==> config.mk <==
export PLATFORM = asap7
export DESIGN_NAME = lcd_mode_sequencer_flat
export DESIGN_NICKNAME = d
export VERILOG_FILES = /design/src/rtl/lcd_mode_sequencer_pkg.sv /design/src/rtl/lcd_mode_sequencer_if.sv /design/src/rtl/lcd_mode_sequencer_stat_irq.sv /design/src/rtl/lcd_mode_sequencer.sv /design/src/flat_wrapper.sv
export SDC_FILE = /design/constraint.sdc
export NUM_CORES = 1
export LEC_CHECK = 0
export ABC_AREA = 1
export BUFFER_PORTS_ARGS = -buffer_cell BUFx2_ASAP7_75t_R
export CAP_MARGIN = 20
export CORE_UTILIZATION = 30
export CORNER = WC
export CTS_CLUSTER_SIZE = 12
export DETAILED_ROUTE_END_ITERATION = 6
export SLEW_MARGIN = 5
export SYNTH_ARGS = -nofsm -noshare
export SYNTH_HDL_FRONTEND = slang
export SYNTH_HIERARCHICAL = 1
export SYNTH_MINIMUM_KEEP_SIZE = 0
export SYNTH_SLANG_ARGS = --single-unit
==> constraint.sdc <==
# times in ps, capacitances in fF
create_clock -name clk -period 562 [get_ports clk]
set_input_delay 28.1 -clock clk [delete_from_list [all_inputs] [get_ports clk]]
set_output_delay 28.1 -clock clk [all_outputs]
set_load 10 [all_outputs]
==> src/rtl/lcd_mode_sequencer_pkg.sv <==
// Shared LCD timing constants, render-mode encoding and STAT source layout
// used by the mode sequencer, its STAT interrupt block and their users.
package lcd_mode_sequencer_pkg;

  localparam logic [8:0] LCD_DOTS_PER_LINE = 9'd456;
  localparam logic [8:0] LCD_OAM_DOTS      = 9'd80;
  localparam logic [8:0] LCD_XFER_DOTS     = 9'd172;
  localparam logic [7:0] LCD_LINES         = 8'd144;
  localparam logic [7:0] LCD_TOTAL_LINES   = 8'd154;

  // Encoding matches the two STAT mode bits seen by the CPU.
  typedef enum logic [1:0] {
    RENDER_HBLANK = 2'd0,
    RENDER_VBLANK = 2'd1,
    RENDER_OAM    = 2'd2,
    RENDER_BOTH   = 2'd3
  } RenderMode;

  // Bit order matches the stat_ie enable vector.
  typedef struct packed {
    logic lyc;
    logic mode2;
    logic mode1;
    logic mode0;
  } StatSources;

  function automatic RenderMode mode_for(input logic [8:0] dot_x, input logic [7:0] ly);
    if (ly >= LCD_LINES) begin
      return RENDER_VBLANK;
    end else if (dot_x < LCD_OAM_DOTS) begin
      return RENDER_OAM;
    end else if (dot_x < LCD_OAM_DOTS + LCD_XFER_DOTS) begin
      return RENDER_BOTH;
    end else begin
      return RENDER_HBLANK;
    end
  endfunction

endpackage

==> src/rtl/lcd_mode_sequencer_if.sv <==
// Register-file side controls in, timing/status outputs back out.
// master = register file / consumers, slave = the sequencer.
interface lcd_mode_sequencer_if;

  logic                                 dot_en;
  logic                                 lcd_enable;
  logic [3:0]                           stat_ie;
  logic [7:0]                           lyc;
  logic [7:0]                           ly;
  logic [8:0]                           dot_x;
  lcd_mode_sequencer_pkg::RenderMode    mode;
  logic                                 coincidence;
  logic                                 line_start;
  logic                                 stat_irq;
  logic                                 vblank_irq;
  logic                                 cpu_vram_ok;
  logic                                 cpu_oam_ok;

  modport master (
    output dot_en, lcd_enable, stat_ie, lyc,
    input  ly, dot_x, mode, coincidence, line_start, stat_irq, vblank_irq,
           cpu_vram_ok, cpu_oam_ok
  );

  modport slave (
    input  dot_en, lcd_enable, stat_ie, lyc,
    output ly, dot_x, mode, coincidence, line_start, stat_irq, vblank_irq,
           cpu_vram_ok, cpu_oam_ok
  );

endinterface

==> src/rtl/lcd_mode_sequencer_stat_irq.sv <==
// STAT interrupt combiner: masks the four sources and pulses on rising edges.
// Define STAT_IRQ_BLOCKING_EN to fire only on the OR-ed line's 0->1 edge.
module lcd_stat_irq
  import lcd_mode_sequencer_pkg::*;
(
  input  logic       clk,
  input  logic       rst,
  input  RenderMode  mode,
  input  logic       coincidence,
  input  logic [3:0] stat_ie,
  input  logic       lcd_enable,
  output logic       stat_irq
);

  StatSources raw;
  logic [3:0] raw_bits;
  logic [3:0] masked;
  logic [3:0] hist_reg;
  logic       stat_irq_reg;
  logic       irq_next;

  assign raw.lyc   = coincidence;
  assign raw.mode2 = (mode == RENDER_OAM);
  assign raw.mode1 = (mode == RENDER_VBLANK);
  assign raw.mode0 = (mode == RENDER_HBLANK);
  assign raw_bits  = raw;

  for (genvar gi = 0; gi < 4; gi++) begin : g_mask
    assign masked[gi] = raw_bits[gi] & stat_ie[gi];
  end

  always_comb begin
`ifdef STAT_IRQ_BLOCKING_EN
    irq_next = (|masked) && !(|hist_reg);
`else
    irq_next = |(masked & ~hist_reg);
`endif
  end

  // History is dropped while the LCD is off so re-enabling starts clean.
  always_ff @(posedge clk or posedge rst) begin
    if (rst) begin
      hist_reg     <= '0;
      stat_irq_reg <= 1'b0;
    end else if (!lcd_enable) begin
      hist_reg     <= '0;
      stat_irq_reg <= 1'b0;
    end else begin
      hist_reg     <= masked;
      stat_irq_reg <= irq_next;
    end
  end

  assign stat_irq = stat_irq_reg;

endmodule

==> src/rtl/lcd_mode_sequencer.sv <==
// LCD dot/line timing, render-mode sequencing, LY/LYC compare and CPU grants.
// STAT_IRQ_BLOCKING_EN selects the combined-line STAT interrupt behaviour.
module lcd_mode_sequencer
  import lcd_mode_sequencer_pkg::*;
(
  input  logic                 clk,
  input  logic                 rst,
  lcd_mode_sequencer_if.slave  bus
);

  logic       started_reg;
  logic [8:0] dot_x_reg, dot_x_next;
  logic [7:0] ly_reg, ly_next;
  RenderMode  mode_reg, mode_next;
  logic       coincidence_reg;
  logic       line_start_reg;
  logic       vblank_irq_reg;
  logic       cpu_vram_ok_reg;
  logic       cpu_oam_ok_reg;
  logic       stat_irq_w;

  // The first strobe after enable lands on dot 0 of line 0 instead of advancing.
  always_comb begin
    dot_x_next = dot_x_reg;
    ly_next    = ly_reg;
    if (bus.dot_en) begin
      if (!started_reg) begin
        dot_x_next = 9'd0;
        ly_next    = 8'd0;
      end else if (dot_x_reg == LCD_DOTS_PER_LINE - 9'd1) begin
        dot_x_next = 9'd0;
        ly_next    = (ly_reg == LCD_TOTAL_LINES - 8'd1) ? 8'd0 : ly_reg + 8'd1;
      end else begin
        dot_x_next = dot_x_reg + 9'd1;
      end
    end
    mode_next = mode_for(dot_x_next, ly_next);
  end

  always_ff @(posedge clk or posedge rst) begin
    if (rst) begin
      started_reg     <= 1'b0;
      dot_x_reg       <= 9'd0;
      ly_reg          <= 8'd0;
      mode_reg        <= RENDER_HBLANK;
      coincidence_reg <= 1'b0;
      line_start_reg  <= 1'b0;
      vblank_irq_reg  <= 1'b0;
      cpu_vram_ok_reg <= 1'b1;
      cpu_oam_ok_reg  <= 1'b1;
    end else if (!bus.lcd_enable) begin
      started_reg     <= 1'b0;
      dot_x_reg       <= 9'd0;
      ly_reg          <= 8'd0;
      mode_reg        <= RENDER_HBLANK;
      coincidence_reg <= 1'b0;
      line_start_reg  <= 1'b0;
      vblank_irq_reg  <= 1'b0;
      cpu_vram_ok_reg <= 1'b1;
      cpu_oam_ok_reg  <= 1'b1;
    end else begin
      // LY==LYC tracks lyc writes every clock, not just on dot strobes.
      coincidence_reg <= (ly_next == bus.lyc);
      line_start_reg  <= bus.dot_en && (dot_x_next == 9'd0) && (ly_next < LCD_LINES);
      vblank_irq_reg  <= bus.dot_en && started_reg &&
                         (ly_reg == LCD_LINES - 8'd1) && (ly_next == LCD_LINES);
      if (bus.dot_en) begin
        started_reg     <= 1'b1;
        dot_x_reg       <= dot_x_next;
        ly_reg          <= ly_next;
        mode_reg        <= mode_next;
        cpu_oam_ok_reg  <= !((mode_next == RENDER_OAM) || (mode_next == RENDER_BOTH));
        cpu_vram_ok_reg <= (mode_next != RENDER_BOTH);
      end
    end
  end

  lcd_stat_irq u_stat_irq (
    .clk         (clk),
    .rst         (rst),
    .mode        (mode_reg),
    .coincidence (coincidence_reg),
    .stat_ie     (bus.stat_ie),
    .lcd_enable  (bus.lcd_enable),
    .stat_irq    (stat_irq_w)
  );

  assign bus.ly          = ly_reg;
  assign bus.dot_x       = dot_x_reg;
  assign bus.mode        = mode_reg;
  assign bus.coincidence = coincidence_reg;
  assign bus.line_start  = line_start_reg;
  assign bus.vblank_irq  = vblank_irq_reg;
  assign bus.cpu_vram_ok = cpu_vram_ok_reg;
  assign bus.cpu_oam_ok  = cpu_oam_ok_reg;
  assign bus.stat_irq    = stat_irq_w;

endmodule

==> src/flat_wrapper.sv <==
// flat-port wrapper written by rule: the top's interface ports become plain ports
module lcd_mode_sequencer_flat import lcd_mode_sequencer_pkg::*;
  (clk, rst, bus_dot_en, bus_lcd_enable, bus_stat_ie, bus_lyc, bus_ly, bus_dot_x, bus_mode, bus_coincidence, bus_line_start, bus_stat_irq, bus_vblank_irq, bus_cpu_vram_ok, bus_cpu_oam_ok);
  lcd_mode_sequencer_if bus_i ();
  input  logic clk;
  input  logic rst;
  input wire logic [$bits(bus_i.dot_en)-1:0] bus_dot_en;
  input wire logic [$bits(bus_i.lcd_enable)-1:0] bus_lcd_enable;
  input wire logic [$bits(bus_i.stat_ie)-1:0] bus_stat_ie;
  input wire logic [$bits(bus_i.lyc)-1:0] bus_lyc;
  output wire logic [$bits(bus_i.ly)-1:0] bus_ly;
  output wire logic [$bits(bus_i.dot_x)-1:0] bus_dot_x;
  output wire logic [$bits(bus_i.mode)-1:0] bus_mode;
  output wire logic [$bits(bus_i.coincidence)-1:0] bus_coincidence;
  output wire logic [$bits(bus_i.line_start)-1:0] bus_line_start;
  output wire logic [$bits(bus_i.stat_irq)-1:0] bus_stat_irq;
  output wire logic [$bits(bus_i.vblank_irq)-1:0] bus_vblank_irq;
  output wire logic [$bits(bus_i.cpu_vram_ok)-1:0] bus_cpu_vram_ok;
  output wire logic [$bits(bus_i.cpu_oam_ok)-1:0] bus_cpu_oam_ok;
  assign bus_i.dot_en = bus_dot_en;
  assign bus_i.lcd_enable = bus_lcd_enable;
  assign bus_i.stat_ie = bus_stat_ie;
  assign bus_i.lyc = bus_lyc;
  assign bus_ly = bus_i.ly;
  assign bus_dot_x = bus_i.dot_x;
  assign bus_mode = bus_i.mode;
  assign bus_coincidence = bus_i.coincidence;
  assign bus_line_start = bus_i.line_start;
  assign bus_stat_irq = bus_i.stat_irq;
  assign bus_vblank_irq = bus_i.vblank_irq;
  assign bus_cpu_vram_ok = bus_i.cpu_vram_ok;
  assign bus_cpu_oam_ok = bus_i.cpu_oam_ok;
  lcd_mode_sequencer u_core (.clk(clk), .rst(rst), .bus(bus_i));
endmodule
# After elaboration in Yosys (flattened, before gate mapping)

Cells that the tools add are included.

Register bits after elaboration: 30
Output and inout port bits: 25
Memories kept: 0
Logic and storage cells: 71
Bits in read-only memories: 0
RAM bits: 0
Latch bits: 0

Bitwise logic cells: 6
Reductions and logical operators: 10
Multiply operators: 0
Equal/unequal tests: 11
Mux-type cells: 27
Order comparisons: 4
Add/subtract/negate cells: 2
Div/mod/pow operators: 0
Shifts and indexed selects: 0

Operators with widths:

| cell                                                                   | number |
|---|---|
| 8-bit two-way mux                                                      | 6 |
| 9-bit two-way mux                                                      | 5 |
| 8-bit equality test (second input constant)                            | 3 |
| 1-bit two-way mux                                                      | 10 |
| 2-bit two-way mux                                                      | 5 |
| 9-bit by 1-bit adder with 9-bit output (second input constant)         | 1 |
| 9-bit equality test (second input constant)                            | 1 |
| 9-bit logical NOT                                                      | 1 |
| 9-bit by 7-bit < comparator with 1-bit output (second input constant)  | 1 |
| 9-bit by 8-bit < comparator with 1-bit output (second input constant)  | 1 |
| 8-bit by 1-bit adder with 8-bit output (second input constant)         | 1 |
| 8-bit equality test                                                    | 1 |
| 8-bit >= comparator (second input constant)                            | 1 |
| 8-bit < comparator (second input constant)                             | 1 |
| 2-bit equality test (second input constant)                            | 3 |
| 1-bit logical AND                                                      | 5 |
| 1-bit bitwise AND                                                      | 4 |
| 4-bit bitwise AND                                                      | 1 |
| 4-bit two-way mux                                                      | 1 |
| 2-bit inequality test (second input constant)                          | 2 |
| 4-bit NOT                                                              | 1 |
| 4-bit OR reduction                                                     | 1 |
| 2-bit by 1-bit equality test with 1-bit output (second input constant) | 1 |
| 2-bit logical NOT                                                      | 1 |
| 2 further kinds                                                        | 2 |

# Depth between registers and ports, before layout

Gate-level depths: netlist (run 1).

Word-level depth: 13
Gate-level depth with buffers: 14
Mapped depth without buffers: 13

# By module

Netlist (run 1), hierarchy kept.

By module, submodules not included:

| module             | times used | sequential area each (um2) | cells each | area each (um2) |
|---|---|---|---|---|
| lcd_mode_sequencer | 1          | 9.477                      | 267        | 33.986 |
| lcd_stat_irq       | 1          | 1.895                      | 25         | 3.878 |

# Worst setup path after synthesis (run 1)

No wires, ideal clock.

Path kind: register to register
Start: register u_core.dot_x_reg[5], in the netlist u_core/bus.dot_x[5]
End: register u_core.mode_reg[0], in the netlist u_core/bus.mode[0]
Slack: 37.2 ps
Data required time: 527.1 ps
Path buffers: 0
Clock period less this slack: 524.8 ps
Cell stages (with the launch flop): 12
Setup time: 34.9 ps
Arrival: 489.9 ps
Path through: DFFASRHQNx1 -> INVx1 -> NOR2x1 -> NOR2x1 -> NAND2x1 -> NAND2x1 -> INVx1 -> NAND2x1 -> NOR3x1 -> NOR2x1 -> AOI21x1 -> NAND2x2

Longest elaborated chain between the ends: 10
Elaborated cells on any way between the ends: 16
Classes of those cells: add/sub: 1; order compare: 3; eq/ne: 1; mux: 11

RTL lines:

| what                                                                                 | line                                               | source |
|---|---|---|
| start: declaration                                                                   | lcd_mode_sequencer.sv:12                           | `logic [8:0] dot_x_reg, dot_x_next;` |
| start signal: assignment                                                             | lcd_mode_sequencer.sv:69                           | `dot_x_reg <= dot_x_next;` |
| 9-bit by 1-bit adder with 9-bit output / 9-bit equality test (equally long branches) | lcd_mode_sequencer.sv:34, lcd_mode_sequencer.sv:30 |  |
| 9-bit two-way mux                                                                    | lcd_mode_sequencer.sv:30                           | `end else if (dot_x_reg == LCD_DOTS_PER_LINE - 9'd1) begin` |
| 9-bit two-way mux                                                                    | lcd_mode_sequencer.sv:27                           | `if (!started_reg) begin` |
| 9-bit two-way mux                                                                    | lcd_mode_sequencer.sv:26                           | `if (bus.dot_en) begin` |
| 9-bit by 8-bit < comparator with 1-bit output                                        | lcd_mode_sequencer_pkg.sv:32                       | `end else if (dot_x < LCD_OAM_DOTS + LCD_XFER_DOTS) begin` |
| 2-bit two-way mux                                                                    | lcd_mode_sequencer_pkg.sv:32                       |  |
| 2-bit two-way mux                                                                    | lcd_mode_sequencer_pkg.sv:30                       | `end else if (dot_x < LCD_OAM_DOTS) begin` |
| 2-bit two-way mux (*)                                                                | lcd_mode_sequencer_pkg.sv:28                       | `if (ly >= LCD_LINES) begin` |
| 2-bit two-way mux (*)                                                                | lcd_mode_sequencer.sv:67                           | `if (bus.dot_en) begin` |
| 2-bit two-way mux (*)                                                                | lcd_mode_sequencer.sv:51                           | `end else if (!bus.lcd_enable) begin` |
| end signal: assignment                                                               | lcd_mode_sequencer.sv:71                           | `mode_reg <= mode_next;` |
| end: declaration                                                                     | lcd_mode_sequencer.sv:14                           | `RenderMode mode_reg, mode_next;` |

Every way passes the cells marked *; elsewhere a longest branch is shown, timed or not. The select of a mux whose other input is x is not followed.
A chain may end at the register's enable or synchronous reset.

# Worst setup path in the final report (run 1)

Start: register u_core.dot_x_reg[1], in the netlist u_core/bus.dot_x[1]
End: register u_core.mode_reg[0], in the netlist u_core/bus.mode[0]

Same word-level chain as after synthesis.

==> results of run 1 <==
-- metrics by stage --
| stage | hold slack [ps] | power [mW] | instance area [um2] | util |
|---|---|---|---|---|
| finish | 3.48 | 0.0907 | 46.1 | 0.372 |
| global route | 3.99 | 0.0939 | 46.1 | 0.372 |
| CTS | 3.28 | 0.0917 | 46.1 | 0.372 |
| detailed placement | 49.6 | 0.0482 | 44.7 | 0.361 |
| global placement | 51.3 | 0.0481 | 44.7 | 0.361 |
| floorplan | 15.6 | 0.0437 | 39.1 | - |
-- worst paths after layout --
check,to,slack (ps),depth (start not counted)
worst max-delay path,u_core/bus.mode[0],37,11
worst min-delay path,u_core/bus.mode[1],3,3
worst max register to register,u_core/bus.mode[0],37,11
worst min register to register,u_core/bus.mode[1],85,1
max in group asynchronous,u_core/bus.ly[1],415,4
min in group clk,u_core/u_stat_irq/hist_reg[2],5,4
-- logic make-up after synthesis --
group | after synthesis | share of synthesized area
buffers and inverters | 63 | 0.0909
and+or+nand+nor | 143 | 0.435
xor gates and xnor gates | 6 | 0.0254
AOI/OAI and AO/OA | 48 | 0.146
other | 2 | 0.00231
DFF | 30 | 0.300
-- cells in the mapped netlist, types with 3 or more instances --
cell type | instances | area [um2]
AND2x2 | 14 | 1.22
OA21x2 | 4 | 0.408
OAI21x1 | 16 | 1.87
AOI21x1 | 18 | 2.10
NAND2x1 | 25 | 2.19
INVx1 | 45 | 1.97
INVx3 | 4 | 0.292
AND3x1 | 11 | 0.962
DFFASRHQNx1 | 30 | 11.4
AO21x1 | 4 | 0.350
NAND2x2 | 14 | 2.04
NOR3x1 | 11 | 1.76
NOR2x1 | 35 | 3.06
NOR2x2 | 13 | 1.90
INVx4 | 3 | 0.262
INVx2 | 5 | 0.292
NAND3x1 | 9 | 1.44
XOR2x2 | 5 | 0.802
-- what timing repair did --
| item | in CTS | in global routing |
|---|---|---|
| hold buffers | 6 | 0 |
| endpoints found under the hold margin | 18 | 0 |
| endpoints found under the setup margin | 0 | 0 |
| setup buffers | 0 | 0 |
-- final cells by class --
| cell class | count | area (um2) | area share |
|---|---|---|---|
| Clock buffer | 7 | 0.889 | 0.0193 |
| Clock inverter | 1 | 0.0875 | 0.00190 |
| Inverter | 58 | 2.92 | 0.0633 |
| Multi-Input combinational cell | 197 | 23.0 | 0.498 |
| Sequential cell | 30 | 11.4 | 0.247 |
| Tap cell | 82 | 2.39 | 0.0519 |
| Tie cell | 30 | 1.31 | 0.0285 |
| Timing Repair Buffer | 57 | 4.16 | 0.0902 |
-- layer usage --
| metal | share of wire | vias up | GRT usage |
|---|---|---|---|
| M5 | 0.033 | 0 | 0.0161 |
| M7 | 0 | - | 0 |
| M4 | 0.068 | 35 | 0.0196 |
| M1 | - | 1046 | - |
| M6 | 0 | 0 | 0 |
| M2 | 0.39 | 1388 | 0.129 |
| M3 | 0.51 | 113 | 0.119 |
-- critical path, cell delays in order, from the launching register on --
cell and delay [ps]:
DFFASRHQNx1 134, NOR2x2 50, NAND2x2 28, NOR3x2 40
NOR2x2 38, AOI21x1 44, NOR2x2 39, NAND2x1 29
OAI21x1 30, NOR2x1 23, AOI21x1 22, NAND2x2 17
-- where the power goes --
part           total [mW]  internal, mW  leakage [nW]  switching [mW]
clock network      0.0430        0.0237          17.2          0.0193
logic              0.0171       0.00509           423          0.0116
registers          0.0306        0.0300          57.9        0.000565
==> flow_metrics.py, run 1 <==
metrics = {
    "clock_network": {
        "numCtsBuffers": 5,
        "cts_tree": "built",
        "cts_buffer_depth": 2,
        "root_buffer": "BUFx4",
        "path_clk_slew_ps": 34,
        "cts_htree_levels": 2,
        "clk_latency_ps": 81,
        "cts_sinks": 30,
        "cts_resized": 0,
    },
    "floorplanning": {
        "core_um2": 124,
        "die_w_um": 13.2,
        "die_area_um2": 175,
        "boundaryPins": 41,
        "initial_utilization": 0.306,
        "num_rows": 41,
        "die_h_um": 13.2,
    },
    "worst_setup_path": {
        "required_ps": 615,
        "crit_start": "u_core/bus.dot_x[1]",
        "crit_fanout": 5,
        "reg2reg_from": "u_core/bus.dot_x[1]",
        "cp-end-kind": "register",
        "path_class": "register to register",
        "crit_path_start_kind": "register",
        "worstPathArrival_ps": 578,
    },
    "detailed_routing": {
        "first_iter_violations": 18,
        "wl_per_cell_um": 1.72,
        "dr.pass1.iters": 3,
        "wl_m2_um": 312,
        "vias_per_cell": 5.59,
        "vias": 2582,
        "wl_m4_um": 54,
        "drt-total-wl_um": 795,
        "route.m3.wl_um": 402,
        "antenna_left": 0,
        "route.detailed.drc": 0,
    },
    "synth": {
        "syn_inst": 292,
        "synth-seq-cells": 30,
        "synth_ff_type": "DFFASRHQNx1",
        "ys_seq_area_frac": 0.300,
        "synth.distinct_cells": 36,
        "synthArstFlopShare": 1.00,
        "ys_warn_count": 34,
        "post_synth.cell_area_avg_um2": 0.130,
        "synthesis.area_um2": 37.9,
    },
    "cells_and_area": {
        "fillCellCount": 642,
        "final_cell_mix": "BUFx2, INVx1, NOR2x1",
        "mostFrequentLayoutCell": "BUFx2",
        "drive_gt1_frac": 0.361,
        "largest_reg_flops": 9,
        "nets": 395,
        "layoutNonFillerInstCount": 462,
        "syn_to_final_growth_pct": 21.7,
        "diodes": 0,
    },
    "power": {
        "p_leak_nw": 498,
        "ir_drop_v": 0.00125,
        "p_per_area_nw_per_um2": 1970,
    },
    "global_routing": {
        "grt_max_degree": 18,
        "grt_pass1_wl_mm": 1.29,
        "grt_pass1_vias": 2608,
        "gr-total-overflow": 0,
        "grt_usage": 0.0581,
    },
    "place": {
        "dp_hpwl_um": 643,
        "gp_congestion": 0.545,
        "io_buffers": 40,
        "dp.cells": 448,
        "post-place-ws_ps": 41.9,
    },
    "timing": {
        "max_freq_mhz": 1910,
        "hold_viol": 0,
        "maxSlewViolCount": 0,
        "skew_ps": 5.96,
        "worst_slew_pin_slew_ps": 143,
        "fin_tns_setup_ps": 0,
        "rsz0062_at_grt": "no",
        "min_period_ps": 525,
        "finalCritPeriodShare": 0.933,
        "setup_viol": 0,
        "max_slew_margin": 0.552,
        "setup_slack_ps": 37.5,
    },
    "run": {
        "cap_violations": 0,
    },
    "run_status": {
        "outcome": "complete, no violations",
    },
    "min_path": {
        "hp-class": "input port to asynchronous set/reset pin",
    },
}
Note: power is estimated with default switching activity, not from simulation.
==> run 2: changes to the inputs <==
- CELL_PAD_IN_SITES_DETAIL_PLACEMENT: not set -> 2
- CELL_PAD_IN_SITES_GLOBAL_PLACEMENT: not set -> 2
- PLACE_DENSITY_LB_ADDON: not set -> 0.1
==> flow_metrics.py, run 2 (synthesis gave the netlist of run 1 again) <==
metrics = {
    "place": {
        "io_buffers": 40,
        "dp.cells": 450,
        "dp_hpwl_um": 732,
        "gp_congestion": 0.522,
    },
    "cells_and_area": {
        "diodes": 0,
        "multi_input_area_um2": 23.0,
        "drive_gt1_frac": 0.366,
        "nets": 398,
        "largest_reg_flops": 9,
        "layoutNonFillerInstCount": 465,
        "fillCellCount": 781,
        "final_cell_mix": "BUFx2, INVx1, NOR2x1",
        "syn_to_final_growth_pct": 22.3,
        "ff_latch_area_um2": 11.4,
        "mostFrequentLayoutCell": "BUFx2",
    },
    "floorplanning": {
        "initial_utilization": 0.306,
        "die_w_um": 13.2,
        "die_area_um2": 175,
        "core_um2": 124,
        "boundaryPins": 41,
        "die_h_um": 13.2,
        "num_rows": 41,
    },
    "worst_setup_path": {
        "cpMostUsedCell": "NOR2x2",
        "crit_chain": "NOR2x2 -> NAND2x2 -> NOR3x2 -> NOR2x2 -> AOI21x1 -> NOR2x2 -> NAND2x1 -> OAI21x1 -> NOR2x1 -> AOI21x1 -> NAND2x2",
        "cp-end-kind": "register",
        "path_class": "register to register",
        "slowest_delay_ps": 131,
        "required_ps": 619,
        "r2r_cells": 11,
        "cp_slowest_cell": "DFFASRHQNx1",
        "crit_fanout": 5,
        "worstPathArrival_ps": 586,
        "crit_path_start_kind": "register",
    },
    "timing": {
        "skew_ps": 4.85,
        "fin_tns_setup_ps": 0,
        "finalCritPeriodShare": 0.941,
        "setup_viol": 0,
        "hold_viol": 0,
        "min_period_ps": 529,
        "max_freq_mhz": 1890,
        "max_slew_margin": 0.522,
        "worst_slew_pin_slew_ps": 153,
        "maxSlewViolCount": 0,
        "rsz0062_at_grt": "no",
    },
    "clock_network": {
        "path_clk_slew_ps": 33,
        "cts_sinks": 30,
        "cts_tree": "built",
        "clk_latency_ps": 81,
        "cts_resized": 0,
        "cts_buffer_depth": 2,
        "root_buffer": "BUFx4",
        "cts_htree_levels": 2,
        "numCtsBuffers": 5,
    },
    "power": {
        "p_leak_nw": 504,
        "seqPwrFrac": 0.335,
        "ir_drop_v": 0.000936,
        "p_sw_frac": 0.350,
        "pwr-share-clk": 0.474,
        "p_switching_uw": 32.0,
        "p_total_uw": 91.4,
        "intPower_uw": 58.9,
        "combPwrFrac": 0.192,
        "p_per_area_nw_per_um2": 1970,
    },
    "global_routing": {
        "grt_pass1_wl_mm": 1.44,
        "grt_pass1_vias": 2651,
        "grt_usage": 0.0664,
        "grt_max_degree": 17,
        "gr-total-overflow": 0,
    },
    "run": {
        "cap_violations": 0,
    },
    "detailed_routing": {
        "vias": 2657,
        "route.detailed.drc": 0,
        "drt-total-wl_um": 910,
        "vias_per_cell": 5.71,
        "wl_per_cell_um": 1.96,
        "first_iter_violations": 9,
        "dr.pass1.iters": 3,
        "antenna_left": 0,
    },
    "min_path": {
        "whs_path_depth": 2,
        "hp-class": "input port to register",
    },
    "run_status": {
        "outcome": "complete, no violations",
    },
}
==> run 2: cell count changes in the layout (fill, tap and decap cells not counted), sizes merged <==
| cell | delta |
|---|---|
| BUF | +3 |
==> run 2: area by class of cell <==
cell class              count  share of cell area
tie cells                  30              0.0283
multi-input cells         197               0.496
clock buffers               7              0.0192
inverters                  58              0.0630
repair buffers             60              0.0945
flip-flops and latches     30               0.246
clock inverters             1             0.00189
well taps                  82              0.0516
==> run 2: worst paths after layout <==
path | from | end | slack [ps]
max in group asynchronous | rst | u_core/bus.cpu_vram_ok | 373
worst min-delay path | bus_lcd_enable | u_core/bus.ly[0] | 0.1
min in group asynchronous | rst | u_core/bus.coincidence | 8
worst max-delay path | u_core/bus.dot_x[1] | u_core/bus.mode[0] | 33
worst min register to register | u_core/bus.mode[1] | u_core/bus.mode[1] | 84
worst max register to register | u_core/bus.dot_x[1] | u_core/bus.mode[0] | 33
==> run 2: routing by layer <==
metal / GRT usage / wire length (um) / vias up / part of all wire
M1: - / - / 1052 / -
M2: 0.151 / 397 / 1510 / 0.44
M3: 0.135 / 452 / 68 / 0.50
M4: 0.0175 / 34 / 27 / 0.037
M5: 0.0193 / 25 / 0 / 0.027
M6: 0 / 0 / 0 / 0
M7: 0 / 0 / - / 0
==> run 2: worst max-delay path, delay by kind of cell (launching register included) <==
kind             cells  cell delay [ps]
flip-flops           1              131
AND/OR/NAND/NOR      8              270
AO/OA/AOI/OAI        3               99
==> run 2: through the flow <==
step	util	setup WS (ps)	hold WS [ps]	instance area, um2
floorplan	-	37.2	15.6	39.1
global placement	0.362	24.5	50.5	44.8
detailed placement	0.362	26.0	51.2	44.8
CTS	0.374	24.4	2.13	46.3
global route	0.374	1.69	1.81	46.3
finish	0.374	32.9	0.0986	46.3
==> run 2: power by group through the flow <==
stage	Combinational, mW	Sequential [mW]	Clock, mW
2_1_floorplan	0.0123	0.0314	0
3_3_place_gp	0.0172	0.0314	0
3_5_place_dp	0.0173	0.0314	0
4_1_cts	0.0178	0.0306	0.0444
5_1_grt	0.0187	0.0306	0.0462
6_report	0.0175	0.0306	0.0433
==> run 2: timing repair <==
item	CTS	global route
hold buffers	7	0
hold endpoints to repair	17	0
endpoints found under the setup margin	0	0
setup buffers	0	0
